[src/rtl/bsg_dmc_ui_arbiter.sv]
// Two-requester arbiter in front of a single DMC UI port.
// Commands are granted round-robin and held until the controller accepts them.
// Write bursts are forwarded beat by beat from the winning requester.
// A small FIFO remembers which requester issued each read so returned data can be routed back.
module bsg_dmc_ui_arbiter #(
    parameter int addr_width_p = 28,
    parameter int data_width_p = 32,
    parameter int burst_len_p  = 2,
    parameter int rd_ids_els_p = 4
) (
    input  logic                            clk_i,
    input  logic                            reset_i,

    input  logic [2*addr_width_p-1:0]       req_app_addr_i,
    input  logic [2*3-1:0]                  req_app_cmd_i,
    input  logic [1:0]                      req_app_en_i,
    output logic [1:0]                      req_app_rdy_o,
    input  logic [1:0]                      req_app_wdf_wren_i,
    input  logic [2*data_width_p-1:0]       req_app_wdf_data_i,
    input  logic [2*(data_width_p/8)-1:0]   req_app_wdf_mask_i,
    input  logic [1:0]                      req_app_wdf_end_i,
    output logic [1:0]                      req_app_wdf_rdy_o,
    output logic [1:0]                      req_app_rd_data_valid_o,
    output logic [data_width_p-1:0]         req_app_rd_data_o,
    output logic [1:0]                      req_app_rd_data_end_o,

    output logic [addr_width_p-1:0]         app_addr_o,
    output logic [2:0]                      app_cmd_o,
    output logic                            app_en_o,
    input  logic                            app_rdy_i,
    output logic                            app_wdf_wren_o,
    output logic [data_width_p-1:0]         app_wdf_data_o,
    output logic [(data_width_p/8)-1:0]     app_wdf_mask_o,
    output logic                            app_wdf_end_o,
    input  logic                            app_wdf_rdy_i,
    input  logic                            app_rd_data_valid_i,
    input  logic [data_width_p-1:0]         app_rd_data_i,
    input  logic                            app_rd_data_end_i,

    output logic                            busy_o
);

    localparam int mask_width_lp = data_width_p / 8;
    localparam int cnt_width_lp  = (burst_len_p > 1) ? $clog2(burst_len_p) : 1;
    localparam int ptr_width_lp  = (rd_ids_els_p > 1) ? $clog2(rd_ids_els_p) : 1;
    localparam int fill_width_lp = $clog2(rd_ids_els_p + 1);

    typedef enum logic [2:0] {
        APP_CMD_WRITE = 3'd0,
        APP_CMD_READ  = 3'd1
    } app_cmd_e;

    typedef enum logic [1:0] {
        S_IDLE,
        S_CMD,
        S_WDATA
    } state_e;

    state_e                    state_q, state_d;
    logic                      grant_q, grant_d;
    logic                      last_grant_q, last_grant_d;
    logic [cnt_width_lp-1:0]   beat_cnt_q, beat_cnt_d;

    logic [rd_ids_els_p-1:0]   fifo_mem_q, fifo_mem_d;
    logic [ptr_width_lp-1:0]   fifo_wr_ptr_q, fifo_wr_ptr_d;
    logic [ptr_width_lp-1:0]   fifo_rd_ptr_q, fifo_rd_ptr_d;
    logic [fill_width_lp-1:0]  fifo_cnt_q, fifo_cnt_d;

    logic                      fifo_full, fifo_empty, fifo_head;
    logic                      fifo_push, fifo_pop;

    logic [addr_width_p-1:0]   sel_addr;
    logic [2:0]                sel_cmd;
    logic                      sel_en, sel_wren, sel_wdf_end;
    logic [data_width_p-1:0]   sel_wdf_data;
    logic [mask_width_lp-1:0]  sel_wdf_mask;

    logic [1:0]                req_is_read, eligible;
    logic                      pick;
    logic                      cmd_accept, wdf_beat, last_beat;

    function automatic logic [ptr_width_lp-1:0] ptr_inc(input logic [ptr_width_lp-1:0] p);
        return (p == ptr_width_lp'(rd_ids_els_p - 1)) ? '0 : p + ptr_width_lp'(1);
    endfunction

    // Slice out the granted requester's command and write-data fields.
    always_comb begin
        sel_addr     = grant_q ? req_app_addr_i[addr_width_p +: addr_width_p]
                               : req_app_addr_i[0 +: addr_width_p];
        sel_cmd      = grant_q ? req_app_cmd_i[5:3] : req_app_cmd_i[2:0];
        sel_en       = req_app_en_i[grant_q];
        sel_wren     = req_app_wdf_wren_i[grant_q];
        sel_wdf_end  = req_app_wdf_end_i[grant_q];
        sel_wdf_data = grant_q ? req_app_wdf_data_i[data_width_p +: data_width_p]
                               : req_app_wdf_data_i[0 +: data_width_p];
        sel_wdf_mask = grant_q ? req_app_wdf_mask_i[mask_width_lp +: mask_width_lp]
                               : req_app_wdf_mask_i[0 +: mask_width_lp];
    end

    // Eligibility and round-robin pick; reads are held off while the ID FIFO is full.
    always_comb begin
        req_is_read[0] = (req_app_cmd_i[2:0] == APP_CMD_READ);
        req_is_read[1] = (req_app_cmd_i[5:3] == APP_CMD_READ);
        eligible       = req_app_en_i & ~(req_is_read & {2{fifo_full}});
        pick           = eligible[~last_grant_q] ? ~last_grant_q : last_grant_q;
        cmd_accept     = (state_q == S_CMD) & sel_en & app_rdy_i;
        wdf_beat       = (state_q == S_WDATA) & sel_wren & app_wdf_rdy_i;
        last_beat      = (beat_cnt_q == cnt_width_lp'(burst_len_p - 1));
    end

    // Arbitration state register.
    always_ff @(posedge clk_i or posedge reset_i) begin
        if (reset_i) begin
            state_q      <= S_IDLE;
            grant_q      <= 1'b0;
            last_grant_q <= 1'b1;
            beat_cnt_q   <= '0;
        end else begin
            state_q      <= state_d;
            grant_q      <= grant_d;
            last_grant_q <= last_grant_d;
            beat_cnt_q   <= beat_cnt_d;
        end
    end

    // Next-state logic: grant, hold until accepted, then either log the read or stream the burst.
    always_comb begin
        state_d      = state_q;
        grant_d      = grant_q;
        last_grant_d = last_grant_q;
        beat_cnt_d   = beat_cnt_q;
        fifo_push    = 1'b0;
        unique case (state_q)
            S_IDLE: begin
                if (|eligible) begin
                    state_d = S_CMD;
                    grant_d = pick;
                end
            end
            S_CMD: begin
                if (cmd_accept) begin
                    last_grant_d = grant_q;
                    if (sel_cmd == APP_CMD_READ) begin
                        fifo_push = 1'b1;
                        state_d   = S_IDLE;
                    end else begin
                        beat_cnt_d = '0;
                        state_d    = S_WDATA;
                    end
                end
            end
            S_WDATA: begin
                if (wdf_beat) begin
                    beat_cnt_d = beat_cnt_q + cnt_width_lp'(1);
                    if (last_beat) state_d = S_IDLE;
                end
            end
            default: state_d = S_IDLE;
        endcase
    end

    // Output logic: only the granted requester sees ready, and only in the matching phase.
    always_comb begin
        app_addr_o              = '0;
        app_cmd_o               = '0;
        app_en_o                = 1'b0;
        req_app_rdy_o           = '0;
        app_wdf_wren_o          = 1'b0;
        app_wdf_data_o          = '0;
        app_wdf_mask_o          = '0;
        app_wdf_end_o           = 1'b0;
        req_app_wdf_rdy_o       = '0;
        req_app_rd_data_valid_o = '0;
        req_app_rd_data_end_o   = '0;
        unique case (state_q)
            S_CMD: begin
                app_addr_o             = sel_addr;
                app_cmd_o              = sel_cmd;
                app_en_o               = sel_en;
                req_app_rdy_o[grant_q] = app_rdy_i;
            end
            S_WDATA: begin
                app_wdf_wren_o             = sel_wren;
                app_wdf_data_o             = sel_wdf_data;
                app_wdf_mask_o             = sel_wdf_mask;
                app_wdf_end_o              = sel_wdf_end;
                req_app_wdf_rdy_o[grant_q] = app_wdf_rdy_i;
            end
            default: ;
        endcase
        if (!fifo_empty) begin
            req_app_rd_data_valid_o[fifo_head] = app_rd_data_valid_i;
            req_app_rd_data_end_o[fifo_head]   = app_rd_data_valid_i & app_rd_data_end_i;
        end
        // Read data is a straight broadcast, so it is the one output that needs explicit gating in reset.
        req_app_rd_data_o = reset_i ? '0 : app_rd_data_i;
        busy_o            = (state_q != S_IDLE) | ~fifo_empty;
    end

    assign fifo_full  = (fifo_cnt_q == fill_width_lp'(rd_ids_els_p));
    assign fifo_empty = (fifo_cnt_q == '0);
    assign fifo_head  = fifo_mem_q[fifo_rd_ptr_q];
    assign fifo_pop   = app_rd_data_valid_i & app_rd_data_end_i & ~fifo_empty;

    // Read-ID FIFO storage and pointers.
    always_ff @(posedge clk_i or posedge reset_i) begin
        if (reset_i) begin
            fifo_mem_q    <= '0;
            fifo_wr_ptr_q <= '0;
            fifo_rd_ptr_q <= '0;
            fifo_cnt_q    <= '0;
        end else begin
            fifo_mem_q    <= fifo_mem_d;
            fifo_wr_ptr_q <= fifo_wr_ptr_d;
            fifo_rd_ptr_q <= fifo_rd_ptr_d;
            fifo_cnt_q    <= fifo_cnt_d;
        end
    end

    // Read-ID FIFO update: push the granted ID on read accept, pop on the last returned beat.
    always_comb begin
        fifo_mem_d    = fifo_mem_q;
        fifo_wr_ptr_d = fifo_wr_ptr_q;
        fifo_rd_ptr_d = fifo_rd_ptr_q;
        fifo_cnt_d    = fifo_cnt_q;
        if (fifo_push) begin
            fifo_mem_d[fifo_wr_ptr_q] = grant_q;
            fifo_wr_ptr_d             = ptr_inc(fifo_wr_ptr_q);
        end
        if (fifo_pop) begin
            fifo_rd_ptr_d = ptr_inc(fifo_rd_ptr_q);
        end
        if (fifo_push && !fifo_pop) begin
            fifo_cnt_d = fifo_cnt_q + fill_width_lp'(1);
        end else if (!fifo_push && fifo_pop) begin
            fifo_cnt_d = fifo_cnt_q - fill_width_lp'(1);
        end
    end

    // A granted requester must keep its command up until the controller takes it.
    a_en_held: assert property (@(posedge clk_i) disable iff (reset_i)
        (state_q == S_CMD) |-> sel_en);

    // The end flag must mark exactly the final beat of a burst.
    a_wdf_end: assert property (@(posedge clk_i) disable iff (reset_i)
        wdf_beat |-> (sel_wdf_end == last_beat));

    // Read data with no outstanding read has nowhere to go.
    a_rd_orphan: assert property (@(posedge clk_i) disable iff (reset_i)
        app_rd_data_valid_i |-> !fifo_empty);

    // Grant gating on a full FIFO keeps pushes from overflowing it.
    a_fifo_overflow: assert property (@(posedge clk_i) disable iff (reset_i)
        fifo_push |-> !fifo_full);

endmodule
[config.mk]
export PLATFORM = asap7
export DESIGN_NAME = bsg_dmc_ui_arbiter
export DESIGN_NICKNAME = d
export VERILOG_FILES = /design/src/rtl/bsg_dmc_ui_arbiter.sv
export SDC_FILE = /design/constraint.sdc
export NUM_CORES = 1
export LEC_CHECK = 0
export BUFFER_PORTS_ARGS = -buffer_cell BUFx2_ASAP7_75t_R
export CORE_UTILIZATION = 35
export CORNER = TC
export CTS_CLUSTER_SIZE = 30
export DETAILED_ROUTE_END_ITERATION = 6
export HOLD_SLACK_MARGIN = 6.0
export PLACE_DENSITY_LB_ADDON = 0.2
export SYNTH_ARGS = -nofsm -noshare
export SYNTH_HDL_FRONTEND = slang
export SYNTH_SLANG_ARGS = --single-unit
[constraint.sdc]
# times in ps, capacitances in fF
create_clock -name clk_i -period 790 [get_ports clk_i]
set_clock_uncertainty 15 [all_clocks]
set_input_delay 237 -clock clk_i [delete_from_list [all_inputs] [get_ports clk_i]]
set_output_delay 237 -clock clk_i [all_outputs]
set_load 5 [all_outputs]
# == Word-level counts from Yosys, hierarchy flattened ==
# Index checks and enable logic that the tools add are counted.
# totals
wordCells,118
ff_bits,16
# op_classes
mux,51
n_reduce_logical,17
bitwise_logic,16
addsub,5
eq_ne,13
order_cmp,8
# op_table
op,count
$mux 32,3
$mux 28,2
$mux 1,22
$mux 2,11
$and 2x2->2,6
$mux 3,4
$ne 2x2->1 const B,5
$eq 3x1->1 const B,3
$mux 4,2
$reduce_and 4->1,2
$and 1x1->1,6
$eq 2x2->1 const B,3
$lt 1x2->1 const B,3
$lt 2x3->1 const B,2
$pmux 2 s3,1
$reduce_bool 2->1,3
$logic_and 1x1->1,5
$add 2x1->2 const B,2
$bwmux 4,1
$reduce_and 2->1,2
$add 3x1->3 const B,1
$eq 3x3->1 const B,1
$logic_not 3->1,1
$sub 3x1->3 const B,1
other kinds (14),18

# == Logic depth before layout (Yosys ltp) ==
# Gate-level depths: netlist of the first run.
# logic_depth
word_depth,10
mapped_depth,9
mapped_depth_nobuf,8

# == Worst setup path before layout of the first run ==
# Ideal clock, no wire load.
# synth_path
kind,input-to-output
startpoint,input reset_i
endpoint,output req_app_rd_data_o[30]
path_buffers,1
cell_stages,3
arrival_time_ps,350.7
required_time_ps,538.0
path_slack_ps,187.3
cell_sequence,INVx1 > BUFx2 > AND2x2
# synth_between
elab_chain_len,1
# synth_rtl
item,line_no,rtl
start: declaration,12,"input logic reset_i,"
$mux 32,196,req_app_rd_data_o = reset_i ? '0 : app_rd_data_i;
end: declaration,24,"output logic [data_width_p-1:0] req_app_rd_data_o,"
# Every way passes these cells.

# == Worst setup path after layout of the first run ==
# layout_path
startpoint,input reset_i
endpoint,output req_app_rd_data_o[3]
# The elaborated chain is that of the path after synthesis.

==> results of run 1 <==
==> worst max-delay path, cell delays in order <==
cell and delay [ps]:
BUFx2_ASAP7_75t_R 15, INVx1_ASAP7_75t_R 50, BUFx3_ASAP7_75t_R 50, AND2x2_ASAP7_75t_R 25, BUFx2_ASAP7_75t_R 27
==> routing by layer <==
metal	vias to the layer above	global-route usage, %	part of all wire, %
M2	2002	19.5	30
M4	200	4.61	15
M5	0	6.89	14
M7	-	0	0
M1	1748	-	-
M6	0	0	0
M3	370	18.2	40
==> registers in the layout, indices dropped and copies added (netlist names) <==
signal,cells
fifo_mem_q,4
grant_q,1
state_q,2
fifo_wr_ptr_q,2
fifo_cnt_q,3
beat_cnt_q,1
last_grant_q,1
fifo_rd_ptr_q,2
==> worst max-delay path by stage <==
stage	start	to	slack, ps	depth (start not counted)
2_1_floorplan	reset_i	req_app_rd_data_o[30]	187	3
6_report	reset_i	req_app_rd_data_o[3]	130	5
3_3_place_gp	reset_i	req_app_rd_data_o[4]	134	5
5_1_grt	reset_i	req_app_rd_data_o[12]	121	5
4_1_cts	reset_i	req_app_rd_data_o[7]	129	5
3_5_place_dp	reset_i	req_app_rd_data_o[7]	130	5
==> stage by stage <==
stage / util [%] / setup slack, ps
after floorplan: - / 187
after global placement: 56.7 / 134
after detailed placement: 56.7 / 130
after CTS: 57.1 / 129
after global routing: 57.1 / 121
final: 57.1 / 130
==> where the power goes <==
group	internal (uW)	switching, uW	total, uW
Clock	8.14	7.53	15.7
Sequential	39.1	11.9	51.0
Combinational	160	181	341
==> placed cells by master, fill, tap and decap left out, types with 6 or more instances in the layout <==
cell type / Yosys / layout
AND2x2_ASAP7_75t_R: 181 / 181
AND3x1_ASAP7_75t_R: 9 / 9
AO21x1_ASAP7_75t_R: 73 / 73
BUFx2_ASAP7_75t_R: 26 / 291
DFFASRHQNx1_ASAP7_75t_R: 16 / 16
INVx1_ASAP7_75t_R: 17 / 16
NAND2x1_ASAP7_75t_R: 14 / 14
NOR2x1_ASAP7_75t_R: 8 / 8
OA21x2_ASAP7_75t_R: 6 / 6
TIEHIx1_ASAP7_75t_R: 1 / 16
==> final cells by class <==
class / count / share of cell area, %
Clock buffer: 4 / 0.649
Inverter: 17 / 1.25
Multi-Input combinational cell: 318 / 48.1
Sequential cell: 16 / 9.99
Tap cell: 76 / 3.65
Tie cell: 16 / 1.15
Timing Repair Buffer: 292 / 35.2
==> logic make-up (layout without fill, tap and decap cells) <==
logic type	count (synthesis)	count (layout)	share of synthesized area, %
AOI/OAI and AO/OA	91	91	22.1
xor gates and xnor gates	7	7	3.06
adders and majority gates	1	1	0.536
buffers and inverters	44	313	7.31
DFF	16	16	15.9
other	1	16	0.115
and+or+nand+nor	219	219	51.0
==> reports/qor.txt, run 1 <==
GLOBAL ROUTE
---------------------------------------------------------------------------------------
Total routing usage reported by global routing                                    9.91%
Maximum number of pins on one net before global-route repair                         77
First-pass GRT wire length                                                      2010 um
Grt ovf                                                                               0
Number of global-route vias before repair                                          4309

STA
---------------------------------------------------------------------------------------
Worst slack on hold paths                                                       44.5 ps
Final period demand of the worst path                                            660 ps
Final slew viol count                                                                 0
Final Hold Violating Endpoints                                                        0
Maximum frequency from static timing analysis                                  1520 MHz
Slew of the pin with the lowest slew margin                                      285 ps
Setup TNS                                                                          0 ps
Count of endpoints failing setup in the final report                                  0
Setup repair after global routing missed its margin                                  no
Post-route clock period utilization                                               83.5%
Worst max-slew margin expressed relative to the limit                             10.9%

CLOCKING
---------------------------------------------------------------------------------------
Num CTS Buffers                                                                       3
Number of H-tree branching levels                                                     1
Worst-skew pair later-pin latency                                                 44 ps
Number of buffers on the longest clock path                                           2
CTS tree                                                                          built
Gates resized, CTS repair                                                             0
Clock slew at reported path FFs                                                   28 ps
Clock root buffer                                                          BUFx2_ASAP7_75t_R
Hold buffer count at cts                                                              0
Setup bufs post-CTS                                                                   0
Number of sinks on the clock net                                                     16

ROUTING
---------------------------------------------------------------------------------------
Detail-routed via count per cell                                                   5.85
M2 wire length                                                                   410 um
DR WL M3                                                                         541 um
First-pass DRT Iterations                                                             2
Number of violations reported at the end of detailed-routing iteration 0             60
M4 layer wire length in the routed design                                        200 um
# DRC                                                                                 0
Post-detailed-route count of antenna-violating nets                                   0
Routed WL per cell                                                              1.82 um
Routed wire length                                                              1350 um
Total number of vias                                                               4320

PLACE
---------------------------------------------------------------------------------------
Number of buffers inserted by port buffering                                        288
Last weighted congestion value of the routability-driven placer                   0.597
Detailed placer's ending HPWL                                                   1160 um
Count of placed standard cells including taps                                       735
Standard cell area after detailed placement                                    60.3 um2

LAYOUT
---------------------------------------------------------------------------------------
Number of nets in the finished design                                               843
Ant diodes                                                                            0
Ratio of cells with drive above 1 in the final layout                             74.5%
Footprint of the multi-input gates                                             29.2 um2
Area of all placed cells without fillers                                       60.7 um2
Area used by sequential logic in the layout                                    6.07 um2
Layout Area Growth over Synthesis                                                 59.3%
# fillers                                                                           645
Post-Layout Cell Count                                                              739

YOSYS
---------------------------------------------------------------------------------------
Biggest area consumer among synthesized cells                              AND2x2_ASAP7_75t_R
Fraction of synthesized cell area taken by the top area cell type                 41.5%
Synthesized area divided by synthesized cell count                            0.101 um2
Synth area leaders                                                         AND2x2_ASAP7_75t_R, AO21x1_ASAP7_75t_R, DFFASRHQNx1_ASAP7_75t_R
Cells after Synth                                                                   379
Combined area of all synthesized cells                                         38.1 um2
Most used flip-flop cell after synthesis                                   DFFASRHQNx1_ASAP7_75t_R
Synth Warn #                                                                          1
Register bit total from synthesis                                                    16
Number of library cell types mapped by synthesis                                     25
Sequential-to-total area share from yosys stat                                    15.9%
Most common cell in the synthesized netlist                                AND2x2_ASAP7_75t_R
Commonest cells in the synthesized netlist                                 AND2x2_ASAP7_75t_R, AO21x1_ASAP7_75t_R, BUFx2_ASAP7_75t_R
Async set-or-reset flop fraction in the synthesized netlist                        100%

HOLD PATH
---------------------------------------------------------------------------------------
Hold path depth                                                                       1
Worst hold start                                                           fifo_mem_q[2]
Min-delay worst type                                                            reg2reg
Hold endpoint                                                              fifo_mem_q[2]

WORST SETUP PATH
---------------------------------------------------------------------------------------
Max FO, Critical Path                                                                20
Crit path arrival time                                                           408 ps
Worst flop-to-flop path endpoint                                           fifo_cnt_q[2]
Kind of start point of the critical path                                      input pin
Start of the worst register-to-register path                                    grant_q
CP required                                                                      538 ps
Number of cells on the worst reg-to-reg path                                          9
Worst Setup Path Type                                                            in2out
Kind of end point of the critical path                                       output pin
Worst-case register-to-register setup slack                                      316 ps

PWR
---------------------------------------------------------------------------------------
Power density normalized to cell area                                       6720 nW/um2
Leakage power total                                                           0.0565 uW
Max IR drop VDD                                                               0.00282 V
PnR Total Power                                                                  408 uW

FLOORPLAN
---------------------------------------------------------------------------------------
Die Wd                                                                          12.4 um
Area of the die                                                                 155 um2
Core ar.                                                                        106 um2
Vertical extent of the die                                                      12.4 um
I/O pins                                                                            289
Standard-cell row count                                                              38
Effective utilization at floorplan                                                35.8%

RUN
---------------------------------------------------------------------------------------
Total of max-cap violations                                                           0

OUTCOME
---------------------------------------------------------------------------------------
Outcome                                                                    finished clean

Power figures use the tool's default switching activity.
==> run 2, diff against run 1 <==
==> constraint.sdc (replaced) <==
# times in ps, capacitances in fF
create_clock -name clk_i -period 600 [get_ports clk_i]
set_clock_uncertainty 15 [all_clocks]
set_input_delay 180 -clock clk_i [delete_from_list [all_inputs] [get_ports clk_i]]
set_output_delay 180 -clock clk_i [all_outputs]
set_load 5 [all_outputs]
==> run 2 against run 1 <==
Core utilization increased by 0.55 points. First-iteration DRC count is 57% higher. Flip-flop and latch count unchanged. Critical path depth unchanged. Non-clock buffer count is 4 higher. Die area stayed put. Clock power up 32%.
==> reports/qor.txt, run 2 (synthesized netlist as in run 1, its figures left out) <==
CLOCKING
---------------------------------------------------------------------------------------
Worst-skew pair later-pin latency                                                 44 ps   about the same
Num CTS Buffers                                                                       3   unchanged
Hold buffer count at cts                                                              0   unchanged
Clock root buffer                                                          BUFx2_ASAP7_75t_R
Number of buffers on the longest clock path                                           2   unchanged
Number of sinks on the clock net                                                     16   unchanged
Gates resized, CTS repair                                                             0   unchanged
Setup bufs post-CTS                                                                   0   unchanged
Number of H-tree branching levels                                                     1   unchanged
CTS tree                                                                          built
Clock slew at reported path FFs                                                   28 ps   about the same

WORST SETUP PATH
---------------------------------------------------------------------------------------
CP required                                                                      405 ps   -133 ps
Kind of end point of the critical path                                       output pin
Kind of cell adding the most delay to the critical path                    buffers and inverters
Standard cell with the maximum stage delay on the critical path            INVx1_ASAP7_75t_R
Delay of the slowest cell on the worst path                                       43 ps   -7 ps
Kind of start point of the critical path                                      input pin
Worst Setup Path Type                                                            in2out
Crit path arrival time                                                           328 ps   -80 ps
Path length in cells of the critical path                                             5   unchanged
Max FO, Critical Path                                                                19   -5.0%
Critical path buffers and inverters                                                   4   unchanged
Number of cells on the worst reg-to-reg path                                          9   unchanged
Sequence of cells on the critical path                                     BUFx2 -> INVx1 -> BUFx6f -> AND2x2 -> BUFx2
Most used cell along the critical path                                     BUFx2_ASAP7_75t_R

ROUTING
---------------------------------------------------------------------------------------
Total number of vias                                                               4339   +0.44%
Routed WL per cell                                                              1.82 um   +0.20%
Detail-routed via count per cell                                                   5.84   -0.10%
Routed wire length                                                              1360 um   +0.74%
Number of violations reported at the end of detailed-routing iteration 0             94   +57%
Post-detailed-route count of antenna-violating nets                                   0   unchanged
First-pass DRT Iterations                                                             2   unchanged
# DRC                                                                                 0   unchanged

GLOBAL ROUTE
---------------------------------------------------------------------------------------
GRT Max-Usage Layer                                                                  M2
M4 usage in global routing                                                        4.71%   +0.11 points
First-pass GRT wire length                                                      2040 um   +1.7%
Number of global-route vias before repair                                          4419   +2.6%
Fraction of M2 tracks used by global routing                                      19.5%   about the same
Grt ovf                                                                               0   unchanged
GR Layer Usage M3                                                                 18.8%   +0.66 points
Total routing usage reported by global routing                                    10.1%   +0.20 points
Maximum number of pins on one net before global-route repair                         53   -31%

LAYOUT
---------------------------------------------------------------------------------------
Number of nets in the finished design                                               847   +0.47%
Register with the highest flop count                                         fifo_mem_q
Ratio of cells with drive above 1 in the final layout                             74.7%   +0.15 points
Leading cell type in the layout, fill and taps excluded                    BUFx2_ASAP7_75t_R
Post-Layout Cell Count                                                              743   +0.54%
Layout Area Growth over Synthesis                                                 60.8%
Ant diodes                                                                            0   unchanged
Highest-count cells in the layout ignoring fill and taps                   BUFx2_ASAP7_75t_R, AND2x2_ASAP7_75t_R, AO21x1_ASAP7_75t_R
Number of flip-flops in the largest register                                          4   unchanged
Registers with the highest flip-flop counts                                fifo_mem_q: 4 flops, fifo_cnt_q: 3 flops

PWR
---------------------------------------------------------------------------------------
Clock network fraction of design power                                             3.9%   about the same
Power density normalized to cell area                                       8820 nW/um2   +31%
Leakage power total                                                           0.0574 uW   +1.5%
Switching power share of the total                                                49.2%   -0.065 points
Int Pwr                                                                          275 uW   +33%
Switching pwr                                                                    266 uW   +32%
Max IR drop VDD                                                               0.00371 V   +31%
Relative contribution of combinational cells to total power                       83.7%   about the same
Portion of total power attributed to sequential cells                             12.5%   about the same

OUTCOME
---------------------------------------------------------------------------------------
Outcome                                                                    finished clean

PLACE
---------------------------------------------------------------------------------------
Number of buffers inserted by port buffering                                        288   unchanged
Detailed placer's ending HPWL                                                   1190 um   +2.5%
Count of placed standard cells including taps                                       739   +0.54%
Last weighted congestion value of the routability-driven placer                   0.591   -0.99%

FLOORPLAN
---------------------------------------------------------------------------------------
Area of the die                                                                 155 um2   unchanged
Standard-cell row count                                                              38   unchanged
Core ar.                                                                        106 um2   unchanged
I/O pins                                                                            289   unchanged
Effective utilization at floorplan                                                35.8%   unchanged
Vertical extent of the die                                                      12.4 um   unchanged
Die Wd                                                                          12.4 um   unchanged

STA
---------------------------------------------------------------------------------------
Count of endpoints failing setup in the final report                                  0   unchanged
Setup TNS                                                                          0 ps   unchanged
Post-route clock period utilization                                               87.2%
Worst max-slew margin expressed relative to the limit                             59.5%   +49 points
Slew of the pin with the lowest slew margin                                      130 ps   -155 ps
Final period demand of the worst path                                            523 ps
Maximum frequency from static timing analysis                                  1910 MHz
Final Hold Violating Endpoints                                                        0   unchanged
Setup repair after global routing missed its margin                                  no
Final slew viol count                                                                 0   unchanged

HOLD PATH
---------------------------------------------------------------------------------------
Min-delay worst type                                                            reg2reg
Hold path depth                                                                       1   unchanged

RUN
---------------------------------------------------------------------------------------
Total of max-cap violations                                                           0   unchanged

run 2: cell count changes in the layout (fill, tap and decap cells not counted):
cell / previous run / this run
BUFx6f_ASAP7_75t_R: 0 / 4
run 2: per-layer routing:
layer	routed length [um]	vias up
M7	0	-
M6	0	0
M5	202	0
M4	205	194
M3	559	375
M2	387	2014
M1	-	1756
run 2: power by group through the flow:
stage               logic [uW]  registers [uW]  clock network, uW
floorplan                  366            66.5                  0
finish                     453            67.4               20.8
global placement           453            68.3                  0
global route               474            68.8               21.9
detailed placement         456            68.7                  0
CTS                        457            67.6               21.0
run 2: path summary, 6_finish.rpt:
| check | end | slack, ps | start |
|---|---|---|---|
| min in group asynchronous | fifo_wr_ptr_q[1] | 174 | reset_i |
| max in group asynchronous | last_grant_q | 358 | reset_i |
| max | req_app_rd_data_o[6] | 77 | reset_i |
| min | fifo_mem_q[2] | 45 | fifo_mem_q[2] |
| max reg2reg | fifo_cnt_q[2] | 169 | grant_q |
| min reg2reg | fifo_mem_q[2] | 45 | fifo_mem_q[2] |
run 2: worst reg2reg max path: stages (launching register included):
cell and delay, ps:
DFFASRHQNx1_ASAP7_75t_R 73, BUFx3_ASAP7_75t_R 56, NAND2x1_ASAP7_75t_R 45, NOR3x1_ASAP7_75t_R 30, OA211x2_ASAP7_75t_R 53, AND2x2_ASAP7_75t_R 36
FAx1_ASAP7_75t_R 29, AND3x1_ASAP7_75t_R 33, AO21x1_ASAP7_75t_R 20, XNOR2x1_ASAP7_75t_R 22
run 2: cell type report:
| cell class | count | area (um2) |
|---|---|---|
| multi-input combinational | 318 | 29.2 |
| tap | 76 | 2.22 |
| clock buffer | 4 | 0.394 |
| sequential | 16 | 6.07 |
| inverter | 17 | 0.758 |
| fill | 626 | 45.1 |
| timing repair buffer | 296 | 21.9 |
| tie | 16 | 0.700 |
run 2: stage by stage:
| step | hold slack [ps] | util, % | area, um2 | setup slack, ps | power, uW |
|---|---|---|---|---|---|
| global route | 46.8 | 57.6 | 61.3 | 71.8 | 565 |
| detailed placement | 45.7 | 57.2 | 60.9 | 77.8 | 525 |
| finish | 44.6 | 57.6 | 61.3 | 77.1 | 541 |
| floorplan | 43.3 | - | 38.8 | 111 | 433 |
| global placement | 45.9 | 57.2 | 60.9 | 80.8 | 521 |
| CTS | 44.4 | 57.6 | 61.3 | 77.6 | 545 |
==> run 3, diff against run 2 <==
--- a/config.mk
+++ b/config.mk
@@ -6,7 +6,7 @@
 export NUM_CORES = 1
 export LEC_CHECK = 0
 export BUFFER_PORTS_ARGS = -buffer_cell BUFx2_ASAP7_75t_R
-export CORE_UTILIZATION = 35
+export CORE_UTILIZATION = 36
 export CORNER = TC
 export CTS_CLUSTER_SIZE = 30
 export DETAILED_ROUTE_END_ITERATION = 6
==> run 3 against run 2 <==
Final area is 0.76% lower. First-iteration DRC count is 17% lower. Sequential power is 0.6% lower. Fmax is 1.3% lower. Core utilization is 1.7 points higher. Total power is 0.95% lower. Setup slack worse by 6.9 ps. Largest power group unchanged.
==> reports/qor.txt, run 3 (synthesized netlist as in run 1, its figures left out) <==
LAYOUT
---------------------------------------------------------------------------------------
Registers with the highest flip-flop counts                                fifo_mem_q: 4 flops, fifo_cnt_q: 3 flops
Ant diodes                                                                            0   unchanged
Footprint of the multi-input gates                                             29.2 um2   unchanged
Layout Area Growth over Synthesis                                                 59.6%
Layout Utilization                                                                59.3%   +1.7 points
Ratio of cells with drive above 1 in the final layout                             74.5%   -0.11 points
Number of flip-flops in the largest register                                          4   unchanged
Number of nets in the finished design                                               845   -0.24%
Area used by sequential logic in the layout                                    6.07 um2   unchanged
Highest-count cells in the layout ignoring fill and taps                   BUFx2_ASAP7_75t_R, AND2x2_ASAP7_75t_R, AO21x1_ASAP7_75t_R
# fillers                                                                           603   -3.7%
Register with the highest flop count                                         fifo_mem_q
Leading cell type in the layout, fill and taps excluded                    BUFx2_ASAP7_75t_R

OUTCOME
---------------------------------------------------------------------------------------
Outcome                                                                    finished clean

CLOCKING
---------------------------------------------------------------------------------------
Hold buffer count at cts                                                              0   unchanged
Clock root buffer                                                          BUFx2_ASAP7_75t_R
Number of sinks on the clock net                                                     16   unchanged
CTS tree                                                                          built
Number of H-tree branching levels                                                     1   unchanged
Clock slew at reported path FFs                                                   27 ps   about the same
Setup bufs post-CTS                                                                   0   unchanged
Number of buffers on the longest clock path                                           2   unchanged
Worst-skew pair later-pin latency                                                 43 ps   -2 ps
Num CTS Buffers                                                                       3   unchanged
Gates resized, CTS repair                                                             0   unchanged

ROUTING
---------------------------------------------------------------------------------------
Post-detailed-route count of antenna-violating nets                                   0   unchanged
Routed WL per cell                                                              1.78 um   -2.6%
First-pass DRT Iterations                                                             3   +1
Total number of vias                                                               4256   -1.9%
# DRC                                                                                 0   unchanged
Routed wire length                                                              1310 um   -3.2%
Detail-routed via count per cell                                                   5.77   -1.2%
Number of violations reported at the end of detailed-routing iteration 0             78   -17%

WORST SETUP PATH
---------------------------------------------------------------------------------------
Worst Setup Path Type                                                           reg2out
Kind of start point of the critical path                                       register
CP required                                                                      405 ps   about the same
Crit path arrival time                                                           335 ps   +7 ps
Kind of end point of the critical path                                       output pin
Max FO, Critical Path                                                                75   +56

HOLD PATH
---------------------------------------------------------------------------------------
Min-delay worst type                                                            reg2reg

FLOORPLAN
---------------------------------------------------------------------------------------
Die Wd                                                                          12.3 um   -1.2%
Area of the die                                                                 151 um2   -2.3%
Vertical extent of the die                                                      12.3 um   -1.2%
Effective utilization at floorplan                                                37.2%   +1.4 points
I/O pins                                                                            289   unchanged
Core ar.                                                                        102 um2   -3.6%
Standard-cell row count                                                              37   -2.6%

STA
---------------------------------------------------------------------------------------
Worst max-slew margin expressed relative to the limit                             41.1%   -18 points
Count of endpoints failing setup in the final report                                  0   unchanged
Final period demand of the worst path                                            530 ps   +6.92 ps
Slew of the pin with the lowest slew margin                                      189 ps   +58.8 ps
Maximum frequency from static timing analysis                                  1890 MHz   -1.3%
Final Hold Violating Endpoints                                                        0   unchanged
Post-route clock period utilization                                               88.3%   +1.2 points
Setup TNS                                                                          0 ps   unchanged
Final slew viol count                                                                 0   unchanged
Setup repair after global routing missed its margin                                  no

GLOBAL ROUTE
---------------------------------------------------------------------------------------
Total routing usage reported by global routing                                    10.1%   -0.050 points
First-pass GRT wire length                                                      1990 um   -2.4%
Number of global-route vias before repair                                          4260   -3.6%
Grt ovf                                                                               0   unchanged
Maximum number of pins on one net before global-route repair                         76   +43%

PWR
---------------------------------------------------------------------------------------
Clock network fraction of design power                                             2.7%   -1.2 points
PnR Total Power                                                                  536 uW   -0.95%
Int Pwr                                                                          270 uW   -1.6%
Switching power share of the total                                                49.5%   +0.34 points
Switching pwr                                                                    265 uW   -0.27%
Portion of total power attributed to sequential cells                             12.5%   about the same
Leakage power total                                                           0.0568 uW   -0.95%
Max IR drop VDD                                                               0.00335 V   -9.5%
Power density normalized to cell area                                       8810 nW/um2   -0.19%
Relative contribution of combinational cells to total power                       84.8%   +1.1 points

PLACE
---------------------------------------------------------------------------------------
Detailed placer's ending HPWL                                                   1140 um   -4.1%
Number of buffers inserted by port buffering                                        288   unchanged
Last weighted congestion value of the routability-driven placer                   0.561   -5.1%

RUN
---------------------------------------------------------------------------------------
Total of max-cap violations                                                           0   unchanged

-- run 3: cell types whose count changed in the layout (fill, tap and decap cells not counted), sizes merged --
| cell | before | now |
|---|---|---|
| BUF | 300 | 297 |
-- run 3: final timing paths --
path | start | end | slack, ps | depth (start not counted)
max in group asynchronous | reset_i | last_grant_q | 358 | 3
min in group asynchronous | reset_i | fifo_cnt_q[1] | 168 | 3
worst min register to register | fifo_mem_q[1] | fifo_mem_q[1] | 44 | 1
worst min-delay path | fifo_mem_q[1] | fifo_mem_q[1] | 44 | 1
worst max-delay path | grant_q | app_wdf_wren_o | 70 | 5
worst max register to register | grant_q | fifo_cnt_q[2] | 130 | 9
-- run 3: routing by layer --
| layer | track usage [%] | vias up | share of wire (%) | wire length [um] |
|---|---|---|---|---|
| M7 | 0 | - | 0 | 0 |
| M6 | 0 | 0 | 0 | 0 |
| M5 | 7.50 | 0 | 14 | 189 |
| M4 | 4.31 | 175 | 15 | 198 |
| M3 | 18.2 | 366 | 40 | 523 |
| M2 | 19.9 | 1965 | 30 | 398 |
| M1 | - | 1750 | - | - |
-- run 3: power groups by stage --
| stage | logic, uW | registers (uW) | clock network, uW |
|---|---|---|---|
| 2_1_floorplan | 366 | 66.5 | 0 |
| 3_3_place_gp | 454 | 67.5 | 0 |
| 3_5_place_dp | 457 | 68.1 | 0 |
| 4_1_cts | 458 | 67.0 | 14.6 |
| 5_1_grt | 476 | 68.2 | 15.4 |
| 6_report | 454 | 67.0 | 14.4 |
-- run 3: final cells by class --
| type | count | share of cell area (%) |
|---|---|---|
| multi-input combinational | 318 | 48.0 |
| timing repair buffer | 294 | 35.7 |
| sequential | 16 | 9.97 |
| tap | 74 | 3.55 |
| inverter | 17 | 1.25 |
| tie | 16 | 1.15 |
| clock buffer | 3 | 0.360 |
-- run 3: critical path, cell delays in order, from the launching register on --
cell and delay (ps):
DFFASRHQNx1_ASAP7_75t_R 69, BUFx3_ASAP7_75t_R 60, AND2x2_ASAP7_75t_R 54, AO21x1_ASAP7_75t_R 26, AND2x2_ASAP7_75t_R 22, BUFx2_ASAP7_75t_R 27
-- run 3: per-stage QoR --
stage	setup slack (ps)	hold slack (ps)	cell area, um2	std cells
after global placement	80.9	45.5	60.6	735
after CTS	78.6	44.8	60.8	738
after global routing	60.8	46.4	60.8	738
after detailed placement	79.0	45.9	60.6	735
after floorplan	111	43.3	38.8	394
final	70.1	44.2	60.8	738
